File: src/rtl/arf_rename_multi.sv
// Multi-slot architectural register file with rename table (data/busy/tag per register).
// Reads bypass same-cycle commits and forward renames from older slots in the dispatch group.
module arf_rename_multi #(
    parameter int REG_NUM      = 32,
    parameter int REG_SEL      = 5,
    parameter int DATA_LEN     = 32,
    parameter int RRF_SEL      = 6,
    parameter int DISP_WIDTH   = 2,
    parameter int COMMIT_WIDTH = 2
) (
    input  logic                             clk_i,
    input  logic                             reset_i,
    input  logic [DISP_WIDTH*REG_SEL-1:0]    rs1_i,
    input  logic [DISP_WIDTH*REG_SEL-1:0]    rs2_i,
    output logic [DISP_WIDTH*DATA_LEN-1:0]   rs1_arf_data_o,
    output logic [DISP_WIDTH*DATA_LEN-1:0]   rs2_arf_data_o,
    output logic [DISP_WIDTH-1:0]            rs1_arf_busy_o,
    output logic [DISP_WIDTH-1:0]            rs2_arf_busy_o,
    output logic [DISP_WIDTH*RRF_SEL-1:0]    rs1_arf_rrftag_o,
    output logic [DISP_WIDTH*RRF_SEL-1:0]    rs2_arf_rrftag_o,
    input  logic [DISP_WIDTH-1:0]            dst_en_setbusy_i,
    input  logic [DISP_WIDTH*REG_SEL-1:0]    dst_num_setbusy_i,
    input  logic [DISP_WIDTH*RRF_SEL-1:0]    dst_rrftag_setbusy_i,
    input  logic [COMMIT_WIDTH-1:0]          completed_we_i,
    input  logic [COMMIT_WIDTH*REG_SEL-1:0]  completed_dst_num_i,
    input  logic [COMMIT_WIDTH*RRF_SEL-1:0]  completed_dst_rrftag_i,
    input  logic [COMMIT_WIDTH*DATA_LEN-1:0] from_rrfdata_i,
    input  logic                             flush_i
);

    typedef struct packed {
        logic [DATA_LEN-1:0] data;
        logic                busy;
        logic [RRF_SEL-1:0]  tag;
    } read_t;

    logic [DATA_LEN-1:0] r_data [REG_NUM];
    logic                r_busy [REG_NUM];
    logic [RRF_SEL-1:0]  r_tag  [REG_NUM];

    // Loops run oldest to youngest so the youngest match is the one left standing.
    function automatic read_t readOperand(input logic [REG_SEL-1:0] rs, input int slot);
        read_t res;
        res.data = r_data[rs];
        res.busy = r_busy[rs];
        res.tag  = r_tag[rs];
        for (int c = 0; c < COMMIT_WIDTH; c++) begin
            if (completed_we_i[c] && (rs != '0) &&
                (completed_dst_num_i[c*REG_SEL +: REG_SEL] == rs)) begin
                res.data = from_rrfdata_i[c*DATA_LEN +: DATA_LEN];
                if (completed_dst_rrftag_i[c*RRF_SEL +: RRF_SEL] == r_tag[rs]) begin
                    res.busy = 1'b0;
                end
            end
        end
        for (int j = 0; j < DISP_WIDTH; j++) begin
            if ((j < slot) && dst_en_setbusy_i[j] && (rs != '0) &&
                (dst_num_setbusy_i[j*REG_SEL +: REG_SEL] == rs)) begin
                res.busy = 1'b1;
                res.tag  = dst_rrftag_setbusy_i[j*RRF_SEL +: RRF_SEL];
            end
        end
        return res;
    endfunction

    for (genvar k = 0; k < DISP_WIDTH; k++) begin : g_read
        read_t w_rd1;
        read_t w_rd2;

        assign w_rd1 = readOperand(rs1_i[k*REG_SEL +: REG_SEL], k);
        assign w_rd2 = readOperand(rs2_i[k*REG_SEL +: REG_SEL], k);

        assign rs1_arf_data_o[k*DATA_LEN +: DATA_LEN]  = w_rd1.data;
        assign rs1_arf_busy_o[k]                       = w_rd1.busy;
        assign rs1_arf_rrftag_o[k*RRF_SEL +: RRF_SEL]  = w_rd1.tag;
        assign rs2_arf_data_o[k*DATA_LEN +: DATA_LEN]  = w_rd2.data;
        assign rs2_arf_busy_o[k]                       = w_rd2.busy;
        assign rs2_arf_rrftag_o[k*RRF_SEL +: RRF_SEL]  = w_rd2.tag;
    end

    // Later nonblocking writes win: commit clear < flush clear / dispatch set.
    always_ff @(posedge clk_i) begin
        if (reset_i) begin
            for (int r = 0; r < REG_NUM; r++) begin
                r_data[r] <= '0;
                r_busy[r] <= 1'b0;
                r_tag[r]  <= '0;
            end
        end else begin
            for (int c = 0; c < COMMIT_WIDTH; c++) begin
                if (completed_we_i[c] && (completed_dst_num_i[c*REG_SEL +: REG_SEL] != '0)) begin
                    r_data[completed_dst_num_i[c*REG_SEL +: REG_SEL]] <=
                        from_rrfdata_i[c*DATA_LEN +: DATA_LEN];
                    if (completed_dst_rrftag_i[c*RRF_SEL +: RRF_SEL] ==
                        r_tag[completed_dst_num_i[c*REG_SEL +: REG_SEL]]) begin
                        r_busy[completed_dst_num_i[c*REG_SEL +: REG_SEL]] <= 1'b0;
                    end
                end
            end
            if (flush_i) begin
                for (int r = 0; r < REG_NUM; r++) begin
                    r_busy[r] <= 1'b0;
                end
            end else begin
                for (int k = 0; k < DISP_WIDTH; k++) begin
                    if (dst_en_setbusy_i[k] && (dst_num_setbusy_i[k*REG_SEL +: REG_SEL] != '0)) begin
                        r_busy[dst_num_setbusy_i[k*REG_SEL +: REG_SEL]] <= 1'b1;
                        r_tag[dst_num_setbusy_i[k*REG_SEL +: REG_SEL]]  <=
                            dst_rrftag_setbusy_i[k*RRF_SEL +: RRF_SEL];
                    end
                end
            end
        end
    end

endmodule

File: config.mk
export PLATFORM = asap7
export DESIGN_NAME = arf_rename_multi
export DESIGN_NICKNAME = d
export VERILOG_FILES = /design/src/rtl/arf_rename_multi.sv
export SDC_FILE = /design/constraint.sdc
export NUM_CORES = 2
export LEC_CHECK = 0
export BUFFER_PORTS_ARGS = -buffer_cell BUFx4_ASAP7_75t_R
export CAP_MARGIN = 5
export CORE_MARGIN = 1.5
export CORE_UTILIZATION = 40
export CORNER = TC
export CTS_CLUSTER_SIZE = 8
export DETAILED_ROUTE_END_ITERATION = 7
export GPL_TIMING_DRIVEN = 0
export SKIP_LAST_GASP = 1
export SLEW_MARGIN = 20
export SYNTH_ARGS = -nofsm -noshare
export SYNTH_HDL_FRONTEND = slang
export SYNTH_SLANG_ARGS = --single-unit
export TNS_END_PERCENT = 10
File: constraint.sdc
# times in ps, capacitances in fF
create_clock -name clk_i -period 535 [get_ports clk_i]
set_clock_uncertainty 5 [all_clocks]
set_input_delay 26.75 -clock clk_i [delete_from_list [all_inputs] [get_ports clk_i]]
set_output_delay 26.75 -clock clk_i [all_outputs]
set_load 1 [all_outputs]
File: asap7_excerpts/config.mk
# From asap7/config.mk (excerpt)
# A value set with ?= is a default, which the design's own settings replace.
export DONT_USE_CELLS          = *x1p*_ASAP7* *xp*_ASAP7*
export DONT_USE_CELLS          += SDF* ICG*
export MIN_ROUTING_LAYER       ?= M2
export MIN_CLK_ROUTING_LAYER   ?= M4
export MAX_ROUTING_LAYER       ?= M7
File: asap7_excerpts/tech.lef
# From asap7/lef/asap7_tech_1x_201209.lef (excerpt)
LAYER M2
  TYPE ROUTING ;
  DIRECTION HORIZONTAL ;
  WIDTH 0.018 ;
  PITCH 0.045 0.036 ;
END M2
LAYER M3
  TYPE ROUTING ;
  DIRECTION VERTICAL ;
  PITCH 0.036 ;
  WIDTH 0.018 ;
END M3
LAYER M4
  TYPE ROUTING ;
  DIRECTION HORIZONTAL ;
  PITCH 0.048 ;
  WIDTH 0.024 ;
END M4
LAYER M5
  TYPE ROUTING ;
  DIRECTION VERTICAL ;
  PITCH 0.048 ;
  WIDTH 0.024 ;
END M5
LAYER M6
  TYPE ROUTING ;
  DIRECTION HORIZONTAL ;
  PITCH 0.064 ;
  WIDTH 0.032 ;
END M6
LAYER M7
  TYPE ROUTING ;
  DIRECTION VERTICAL ;
  PITCH 0.064 ;
  WIDTH 0.032 ;
  TYPE ROUTING ;
  DIRECTION VERTICAL ;
END M7
# From asap7/lef/asap7sc7p5t_28_R_1x_220121a.lef (excerpt)
SITE asap7sc7p5t
  CLASS CORE ;
  SIZE 0.054 BY 0.270 ;
END asap7sc7p5t
File: asap7_excerpts/setRC.tcl
# From asap7/setRC.tcl (excerpt)
# kohm/um and fF/um, for estimates until the routed wires are extracted.
set_layer_rc -layer M2 -resistance 4.62311E-02 -capacitance 1.84542E-01
set_layer_rc -layer M3 -resistance 3.63251E-02 -capacitance 1.53955E-01
set_layer_rc -layer M4 -resistance 2.03083E-02 -capacitance 1.89434E-01
set_layer_rc -layer M5 -resistance 1.93005E-02 -capacitance 1.71593E-01
set_layer_rc -layer M6 -resistance 1.18619E-02 -capacitance 1.76146E-01
set_layer_rc -layer M7 -resistance 1.25311E-02 -capacitance 1.47030E-01
set_wire_rc -signal -resistance 3.23151E-02 -capacitance 1.73323E-01
set_wire_rc -clock -resistance 5.13971E-02 -capacitance 1.44549E-01
File: asap7_excerpts/cells.lib
/* Parts of the Liberty data used for synthesis and timing (excerpt, values as in the source). It
   holds, for a selection of cell families, the type with the most total area after synthesis. Some
   cells of the worst setup path after layout are included. Some of that path's arcs have their
   delay table, in full. The other tables are samples, cut to their first index points. All files
   have the units and conditions of the first. Everything else is left out. */
/* asap7/lib/NLDM/asap7sc7p5t_AO_RVT_TT_nldm_211120.lib.gz */
library (asap7sc7p5t_AO_RVT_TT_nldm_211120) {
  delay_model : table_lookup;
  capacitive_load_unit (1,ff);
  leakage_power_unit : "1pW";
  time_unit : "1ps";
  voltage_unit : "1V";
  input_threshold_pct_fall : 50;
  input_threshold_pct_rise : 50;
  nom_temperature : 25;
  nom_voltage : 0.7;
  output_threshold_pct_fall : 50;
  output_threshold_pct_rise : 50;
  slew_lower_threshold_pct_fall : 10;
  slew_lower_threshold_pct_rise : 10;
  slew_upper_threshold_pct_fall : 90;
  slew_upper_threshold_pct_rise : 90;
  operating_conditions (PVT_0P7V_25C) {
    process : 1;
    temperature : 25;
    voltage : 0.7;
  }
  cell (AO222x2_ASAP7_75t_R) {
    area : 0.17496;
    leakage_power () {
      value : 205.099;
    }
    pin (Y) {
      direction : output;
      function : "(A1 * A2) + (B1 * B2) + (C1 * C2)";
    }
    pin (A1) {
      direction : input;
      capacitance : 0.547959;
    }
    pin (A2) {
      direction : input;
      capacitance : 0.514666;
    }
    pin (B1) {
      direction : input;
      capacitance : 0.544398;
    }
    pin (B2) {
      direction : input;
      capacitance : 0.499046;
    }
    pin (C1) {
      direction : input;
      capacitance : 0.589144;
    }
    pin (C2) {
      direction : input;
      capacitance : 0.545787;
    }
  }
}
/* asap7/lib/NLDM/asap7sc7p5t_INVBUF_RVT_TT_nldm_220122.lib.gz */
library (asap7sc7p5t_INVBUF_RVT_TT_nldm_211120) {
  lu_table_template (delay_template_7x7_x1) {
    variable_1 : input_net_transition;
    variable_2 : total_output_net_capacitance;
  }
  cell (BUFx2_ASAP7_75t_R) {
    area : 0.0729;
    pin (Y) {
      direction : output;
      function : "A";
      timing () {
        related_pin : "A";
        timing_sense : positive_unate;
        timing_type : combinational;
        cell_fall (delay_template_7x7_x1) {
          index_1 ("5, 10, 20, 40, 80, 160, 320");
          index_2 ("1.44, 2.88, 5.76, 11.52, 23.04, 46.08, 92.16");
          values ( \
            "18.469, 21.5177, 26.7805, 36.4587, 55.2937, 92.8053, 167.651", \
            "20.1543, 23.2247, 28.4881, 38.1668, 57.0363, 94.5265, 169.396", \
            "23.8343, 26.8191, 32.0155, 41.7962, 60.6564, 98.2173, 173.081", \
            "30.2713, 33.4216, 38.7057, 48.4234, 67.1997, 104.667, 179.54", \
            "39.1506, 42.5447, 48.1008, 57.9234, 76.8625, 114.324, 189.127", \
            "51.4428, 55.2048, 61.1634, 71.2342, 90.1515, 127.804, 202.553", \
            "67.8243, 72.1925, 78.8022, 89.4095, 108.375, 145.638, 220.33" \
          );
        }
      }
    }
    pin (A) {
      direction : input;
      capacitance : 0.534279;
    }
  }
}
/* asap7/lib/NLDM/asap7sc7p5t_OA_RVT_TT_nldm_211120.lib.gz */
library (asap7sc7p5t_OA_RVT_TT_nldm_211120) {
  cell (OA211x2_ASAP7_75t_R) {
    area : 0.11664;
    leakage_power () {
      value : 158.446;
    }
    pin (Y) {
      direction : output;
      function : "(A1 * B * C) + (A2 * B * C)";
    }
    pin (A1) {
      direction : input;
      capacitance : 0.488092;
    }
    pin (A2) {
      direction : input;
      capacitance : 0.516908;
    }
    pin (B) {
      direction : input;
      capacitance : 0.393812;
    }
    pin (C) {
      direction : input;
      capacitance : 0.404454;
    }
  }
}
/* asap7/lib/NLDM/asap7sc7p5t_SEQ_RVT_TT_nldm_220123.lib */
library (asap7sc7p5t_SEQ_RVT_TT_nldm_220123) {
  power_lut_template (passive_power_template_7x1) {
    variable_1 : input_transition_time;
  }
  cell (DFFHQNx1_ASAP7_75t_R) {
    area : 0.2916;
    leakage_power () {
      value : 229.737;
    }
    pin (QN) {
      direction : output;
      function : "IQN";
    }
    pin (CLK) {
      direction : input;
      capacitance : 0.474736;
      internal_power () {
        when : "(!D * !QN)";
        fall_power (passive_power_template_7x1) {
          index_1 ("5, 10");
          values ( \
            "0.573837, 0.570405" \
          );
        }
      }
    }
    pin (D) {
      direction : input;
      capacitance : 0.558822;
    }
    ff (IQN,IQNN) {
      clocked_on : "CLK";
      next_state : "!D";
    }
  }
}
/* asap7/lib/NLDM/asap7sc7p5t_SIMPLE_RVT_TT_nldm_211120.lib.gz */
library (asap7sc7p5t_SIMPLE_RVT_TT_nldm_211120) {
  lu_table_template (delay_template_7x7_x1) {
    variable_1 : input_net_transition;
    variable_2 : total_output_net_capacitance;
  }
  cell (NAND2x1_ASAP7_75t_R) {
    area : 0.08748;
    leakage_power () {
      value : 91.2355;
    }
    pin (Y) {
      direction : output;
      function : "(!A) + (!B)";
    }
    pin (A) {
      direction : input;
      capacitance : 0.990183;
    }
    pin (B) {
      direction : input;
      capacitance : 0.990331;
    }
  }
  cell (OR3x1_ASAP7_75t_R) {
    area : 0.08748;
    pin (Y) {
      direction : output;
      function : "(A) + (B) + (C)";
      timing () {
        related_pin : "C";
        timing_sense : positive_unate;
        timing_type : combinational;
        cell_fall (delay_template_7x7_x1) {
          index_1 ("5, 10, 20, 40, 80, 160, 320");
          index_2 ("0.72, 1.44, 2.88, 5.76, 11.52, 23.04, 46.08");
          values ( \
            "27.9606, 31.5357, 37.4773, 47.77, 66.8839, 104.335, 178.991", \
            "29.074, 32.6708, 38.621, 48.8835, 68.0187, 105.477, 180.134", \
            "31.1625, 34.7543, 40.6799, 50.9759, 70.111, 107.56, 182.219", \
            "34.8504, 38.4776, 44.4442, 54.7112, 73.8859, 111.315, 185.969", \
            "40.131, 43.9123, 50.0861, 60.5315, 79.814, 117.305, 191.944", \
            "47.9471, 51.9898, 58.5046, 69.3361, 88.8213, 126.511, 201.259", \
            "60.1479, 64.6324, 71.6151, 82.9485, 102.859, 140.383, 215.225" \
          );
        }
      }
    }
    pin (A) {
      direction : input;
      capacitance : 0.591509;
    }
    pin (B) {
      direction : input;
      capacitance : 0.553062;
    }
    pin (C) {
      direction : input;
      capacitance : 0.553348;
    }
  }
}
# Yosys cells after proc, flatten, opt, wreduce, memory -nomap -nowiden

Memory sizes are Yosys's and may differ from the RTL's.
Index checks and enable logic that the tools add are counted.

Bits in registers: 0
RAM bits: 1248
Input bits: 135
Output and inout port bits: 156
Logic and storage cells: 444
Memories: 3

Equal/unequal tests: 82
Mux-type cells: 101
Bitwise logic cells: 218
Reduce and logical (&&, ||, !) cells: 40

Memory list:

| name   | words | width | rd ports | clocked after memory_dff | wr ports | RTL line | RTL |
|---|---|---|---|---|---|---|---|
| r_data | 32    | 32    | 4        | 0                        | 32       | 37       | `logic [DATA_LEN-1:0] r_data [REG_NUM];` |
| r_tag  | 32    | 6     | 6        | 0                        | 32       | 39       | `logic [RRF_SEL-1:0] r_tag [REG_NUM];` |
| r_busy | 32    | 1     | 4        | 0                        | 32       | 38       | `logic r_busy [REG_NUM];` |

Operators with widths:

| cell                 | number |
|---|---|
| $eq A5 B5 Y1 const B | 62 |
| $mux W33             | 8 |
| $and A1 B1 Y1        | 124 |
| $mux W1              | 79 |
| $mux W32             | 2 |
| $reduce_or A32 Y1    | 2 |
| $not A1 Y1           | 62 |
| $eq A6 B6 Y1         | 10 |
| $eq A5 B5 Y1         | 10 |
| $mux W5              | 8 |
| $reduce_bool A5 Y1   | 8 |
| $or A1 B1 Y1         | 32 |
| $logic_and A1 B1 Y1  | 24 |
| $mux W7              | 2 |
| $mux W6              | 2 |
| $reduce_or A6 Y1     | 2 |
| $reduce_or A1 Y1     | 4 |

# Logic depth before layout (Yosys ltp)

An unclocked memory read counts as a cell.

Depth in word-level cells: 39
Gate-level depth with buffers: 14

# Worst setup path before layout

No wires, ideal clock.

Path kind: input-to-output
Start point: in rs1_i[5]
End point: out rs1_arf_busy_o[1]
Data arrival time: 361.0 ps
Data required time: 503.2 ps
Setup slack: 142.2 ps
Stages: 11
Path buffers: 4
Cell sequence: BUFx3 > BUFx3 > BUFx2 > BUFx2 > AO221x1 > AO21x1 > AND3x1 > AND3x1 > XNOR2x2 > OR4x1 > AO31x2

Longest elaborated chain between the ends: 7
Elaborated cells between the ends (all ways): 19
Classes of those cells: 5 x eq/ne; 5 x mux; 7 x reduce/logical; 2 x memory

Ends and longest elaborated chain:

| element                                                     | RTL line | RTL |
|---|---|---|
| start: declaration                                          | 13       | `input logic [DISP_WIDTH*REG_SEL-1:0] rs1_i,` |
| $mem_v2 Z32 W6 / $reduce_bool A5 Y1 (equally long branches) | n/a      |  |
| $eq A6 B6 Y1 / $logic_and A1 B1 Y1 (equally long branches)  | 51, 48   |  |
| $mux W1 / $logic_and A1 B1 Y1 (equally long branches)       | 51, 48   |  |
| $mux W33                                                    | 48       | `if (completed_we_i[c] && (rs != '0) &&` |
| $mux W1                                                     | 51       | `if (completed_dst_rrftag_i[c*RRF_SEL +: RRF_SEL] == r_tag[rs]) begin` |
| $mux W33                                                    | 48       |  |
| $mux W7 (*)                                                 | 57       | `if ((j < slot) && dst_en_setbusy_i[j] && (rs != '0) &&` |
| end: declaration                                            | 17       | `output logic [DISP_WIDTH-1:0] rs1_arf_busy_o,` |

Mark *: on every way between the ends. The rest lies on a longest branch, timed or not.

# Worst setup path after layout

Start point: in rs2_i[6]
End point: out rs2_arf_data_o[63]

Longest elaborated chain between the ends: 5
Elaborated cells between the ends (all ways): 10
Classes of those cells: 2 x eq/ne; 2 x mux; 5 x reduce/logical; 1 x memory

Ends and longest elaborated chain:

| element                                                 | RTL line | RTL |
|---|---|---|
| start: declaration                                      | 14       | `input logic [DISP_WIDTH*REG_SEL-1:0] rs2_i,` |
| branches (longest 4 deep; another with $mem_v2 Z32 W32) | n/a      |  |
| $mux W33 (*)                                            | 48       |  |
| end: declaration                                        | 16       | `output logic [DISP_WIDTH*DATA_LEN-1:0] rs2_arf_data_o,` |

Every way passes the cells marked *.

# Cells and area after synthesis, for the excerpt's cell types

Instances and area:

| library cell     | number | total area (µm²) |
|---|---|---|
| DFFHQNx1         | 1210   | 352.836 |
| OA211x2          | 2368   | 276.204 |
| NAND2x1          | 2371   | 207.415 |
| AO222x2          | 897    | 156.939 |
| BUFx2            | 1816   | 132.386 |
| OR3x1            | 1508   | 131.920 |
| other types (37) | 4803   | 405.120 |
| all cells        | 14973  | 1662.820 |

# Worst setup path after layout, arc by arc

Extracted parasitics: loads include the wires, and delays are computed at the effective capacitance, not at the whole load.

Path kind: input-to-output
Arrival at the input port: 26.8 ps

Arcs:

| library cell | timing arc | edge in and out | input wire delay (ps) | input slew (ps) | load capacitance (fF) | arc delay (ps) | arrival at the output (ps) |
|---|---|---|---|---|---|---|---|
| BUFx4        | A->Y       | fall->fall      | 0.0                   | 0.1             | 3.74                  | 25.4           | 52.2 |
| BUFx2        | A->Y       | fall->fall      | 0.8                   | 15.2            | 10.37                 | 36.4           | 89.4 |
| BUFx3        | A->Y       | fall->fall      | 3.6                   | 44.2            | 10.74                 | 39.5           | 132.4 |
| BUFx2        | A->Y       | fall->fall      | 1.4                   | 32.7            | 20.54                 | 52.5           | 186.4 |
| BUFx2        | A->Y       | fall->fall      | 12.5                  | 91.0            | 25.33                 | 77.0           | 275.9 |
| OA211x2      | B->Y       | fall->fall      | 11.5                  | 105.6           | 1.04                  | 67.2           | 354.6 |
| OR3x1        | C->Y       | fall->fall      | 0.1                   | 16.4            | 0.63                  | 29.9           | 384.6 |
| AND3x1       | C->Y       | fall->fall      | 0.0                   | 13.7            | 3.56                  | 27.8           | 412.5 |
| OR3x1        | C->Y       | fall->fall      | 0.8                   | 30.1            | 0.63                  | 32.6           | 445.9 |
| AND3x1       | C->Y       | fall->fall      | 0.0                   | 13.0            | 0.70                  | 18.0           | 463.9 |
| AO21x1       | B->Y       | fall->fall      | 0.1                   | 10.5            | 0.82                  | 22.6           | 486.6 |
| AO21x1       | A2->Y      | fall->fall      | 0.1                   | 11.5            | 5.61                  | 37.2           | 523.8 |
| BUFx4        | A->Y       | fall->fall      | 1.9                   | 45.8            | 1.26                  | 38.6           | 564.3 |

Data arrival time: 564.5 ps
Data required time: 503.2 ps
Setup slack: -61.3 ps

==> run_results.csv <==
group,metric,value,unit
route,m3_length,45100,um
cts,clk-insertion-delay-late,134,ps
pwr,leakagePower,1.76,uW
floorplanning,die_area,4550,um2
synthesis,synth.yosys.warnings,1,
route,number_of_search_and_repair_iterations_in_the_first_detailed_routing_pass,8,
cts,cts_tree,"built",
critical_path,critPathRequiredTime,503,ps
cts,clk_root_buffer_cell,"BUFx16f",
synthesis,mappedNetlistNets,15108,
sta,setup_viol_count_final,135,
place,placement.io_buffers,234,
floorplanning,placement_rows,238,
sta,worst_hold_slack,22.2,ps
synthesis,postSynthRegisterBits,1210,
route,wl,113000,um
global_routing,vias_in_the_first_global_route,147642,
floorplanning,io_pins,291,
critical_path,end_kind,"primary output",
pwr,post-layout-total-power,10100,uW
cts,cts_inserted_buffers,173,
cts,cts-root-to-sink-buffers,4,
status,run_status,"complete, but fails checks",
sta,fin_ws,-61.3,ps
final_layout,layout.cells.most_common,"OA211x2",
critical_path,crit_path_start_kind,"input pin",
route,routed_via_count,198783,
final_layout,layout-drive-gt1-share,0.457,
sta,hold_viol,0,
global_routing,grt_max_degree,13,
synthesis,syn_avg_cell_area,0.111,um2
floorplanning,die_width,67.5,um
critical_path,ff2ff_setup_slack,23,ps
global_routing,grt_first_pass_wirelength,137000,um
min_path,hold-path-cell-count,7,
cts,clk_pin_slew_worst_paths,12,ps
place,dpl.hpwl,88100,um
critical_path,worstReg2RegStart,"r_tag[5][4]",
sta,timing.fmax,1.68,GHz
critical_path,worstPathMaxFanout,10,
synthesis,synth-seq-area-share,0.212,
synthesis,postSynthCellCount,14973,
sta,worst_slew_margin_relative_to_its_limit,0.477,
cts,clock_sinks,1210,
route,routed_via_density,11.9,
synthesis,synth_cell_types,43,
cts,cts.htree.levels,4,
critical_path,crit_arrival,565,ps
critical_path,timing_worst_setup_path_type,"input pin to primary output",
route,dr.first_iter.drc_count,8739,
critical_path,max_stage_delay,77,ps
global_routing,track_usage,0.276,
synthesis,mappedNetlistArea,1660,um2
route,drtAntennaViolNets,0,
sta,grt_setup_unrepaired,"true",
route,drt_drc_violations_left,0,
sta,timing_worst_slew_pin_value,167,ps
final_layout,filler_cell_count,22242,
critical_path,worstRegToRegCells,14,
place,finalWeightedCongestion,0.866,
critical_path,crit_path_frequent_cell,"BUFx2",
floorplanning,die-height,67.5,um
route,route.layer.m2.wl,24600,um
sta,timing.final.crit_share,1.11,
sta,number_of_max_slew_violations_in_the_final_report,0,
min_path,hold_path.startpoint,"from_rrfdata_i[34]",
min_path,timing.hold.worst.class,"input pin to flip-flop",
pwr,power_per_cell_area,5520,nW/um2
route,post_drt_wl_per_cell,6.75,um
final_layout,antennaDiodeCount,0,
final_layout,final_cell_mix,"OA211x2 (2368), NAND2x1 (2367), BUFx2 (2197)",
floorplanning,initial_utilization,0.402,
status,failing_checks,"negative setup slack",
sta,fin_crit,596,ps
pwr,irDropWorstVdd,4.56,mV
final_layout,area_growth,10.3,%
final_layout,num-nets-final,16086,
global_routing,globalRoute.totalOverflow,0,
critical_path,worst_r2r_endpoint,"r_busy[2]",
min_path,hold_path_end,"r_data[12][2]",
flow_run,cap_violations,0,
floorplanning,core_region_area,4140,um2
critical_path,crit_path_top_delay_cell,"BUFx2",
route,m4RoutedLength,24500,um
critical_path,cell_breakdown_of_the_critical_path,"BUFx4 -> BUFx2 -> BUFx3 -> BUFx2 -> BUFx2 -> OA211x2 -> OR3x1 -> AND3x1 -> OR3x1 -> AND3x1 -> AO21x1 -> AO21x1 -> BUFx4",
sta,finalSetupTns,-3729,ps
[cell type report]
cell class,count,area [um2],share of cell area
Buffer,1958,150,0.0817
Clock buffer,177,75.1,0.0409
Clock inverter,9,2.07,0.00113
Inverter,1514,67.8,0.0370
Multi-Input combinational cell,10289,1100,0.598
Sequential cell,1210,354,0.193
Tap cell,716,20.9,0.0114
Timing Repair Buffer,805,67.6,0.0368
[Yosys cell counts (all sizes together)]
master | instances | share of area
BUF | 1960 | 0.088
AOI22 | 14 | 0.0012
AO222 | 897 | 0.094
INV | 1514 | 0.040
XOR2 | 9 | 0.00087
NOR2 | 143 | 0.0075
OA21 | 533 | 0.033
OR5 | 12 | 0.00084
OA31 | 6 | 0.00079
OR4 | 71 | 0.0044
DFFHQN | 1210 | 0.21
NAND2 | 2372 | 0.12
AO21 | 634 | 0.033
AOI21 | 60 | 0.0042
AO221 | 355 | 0.031
OR3 | 1508 | 0.079
AO32 | 25 | 0.0018
AO22 | 2 | 0.00016
OR2 | 14 | 0.00074
AO33 | 29 | 0.0025
OAI21 | 39 | 0.0027
AND5 | 14 | 0.00098
AOI211 | 29 | 0.0031
OA222 | 2 | 0.00021
AO31 | 3 | 0.00042
AND2 | 258 | 0.014
OA211 | 2368 | 0.17
NAND3 | 7 | 0.00068
OA22 | 1 | 0.000088
NOR3 | 7 | 0.00068
XNOR2 | 69 | 0.0067
AOI221 | 6 | 0.00074
OAI22 | 3 | 0.00026
AND4 | 36 | 0.0022
AND3 | 763 | 0.040
[how the worst max path moves through the flow]
stage	end	cells after the start	slack, ps	from
after floorplan	rs1_arf_busy_o[1]	11	142	rs1_i[5]
after global placement	rs1_arf_busy_o[1]	12	-198	rs1_i[5]
after detailed placement	rs1_arf_busy_o[1]	12	-189	rs1_i[5]
after CTS	rs1_arf_busy_o[0]	11	-59	r_tag[7][4]
after global routing	rs1_arf_busy_o[0]	10	-56	r_tag[17][5]
final	rs2_arf_data_o[63]	13	-61	rs2_i[6]
[stage by stage]
stage / std cells / util / worst slack [ps] / cell area [um2]
floorplan: 14973 / - / 142 / 1660
global placement: 15923 / 0.412 / -198 / 1710
detailed placement: 15923 / 0.412 / -189 / 1710
CTS: 16643 / 0.442 / -59.2 / 1830
global route: 16678 / 0.443 / -56.4 / 1830
finish: 16678 / 0.443 / -61.3 / 1830
[layer usage]
metal	part of all wire	up-vias	global-route usage
M1	-	56963	-
M2	0.22	100345	0.435
M3	0.40	30011	0.486
M4	0.22	9756	0.226
M5	0.14	1558	0.224
M6	0.019	150	0.0173
M7	0.0022	-	0.00353
[what timing repair did]
action,CTS,global route
pin swaps,11,29
setup buffers,48,35
endpoints found under the hold margin,1210,0
hold buffers,488,0
resized for setup,219,127
setup endpoints to repair,102,125
[logic make-up (layout without fill, tap and decap cells)]
family	Yosys count	count (layout)	synth area share
AO/OA/AOI/OAI	5006	5006	0.376
AND/OR/NAND/NOR	5205	5205	0.276
flip-flops	1210	1210	0.212
XOR/XNOR	78	78	0.00759
buffers and inverters	3474	4463	0.128
[critical path: cells and delay by family]
| kind | cells | cell delay, ps |
|---|---|---|
| AOI/OAI and AO/OA | 3 | 127 |
| buffers and inverters | 6 | 269 |
| and+or+nand+nor | 4 | 108 |
[state kept, by name, summed over array words and instances, names as in the netlist]
register and count:
r_data 992, r_busy 32, r_tag 186
[power breakdown]
group | leakage (uW) | internal, uW | total [uW] | switching (uW)
Clock | 0.125 | 3190 | 4590 | 1400
Sequential | 0.268 | 2770 | 2820 | 52.1
Combinational | 1.37 | 1040 | 2720 | 1670
Total | 1.76 | 7000 | 10100 | 3120
Note: power is estimated with default switching activity, not from simulation.
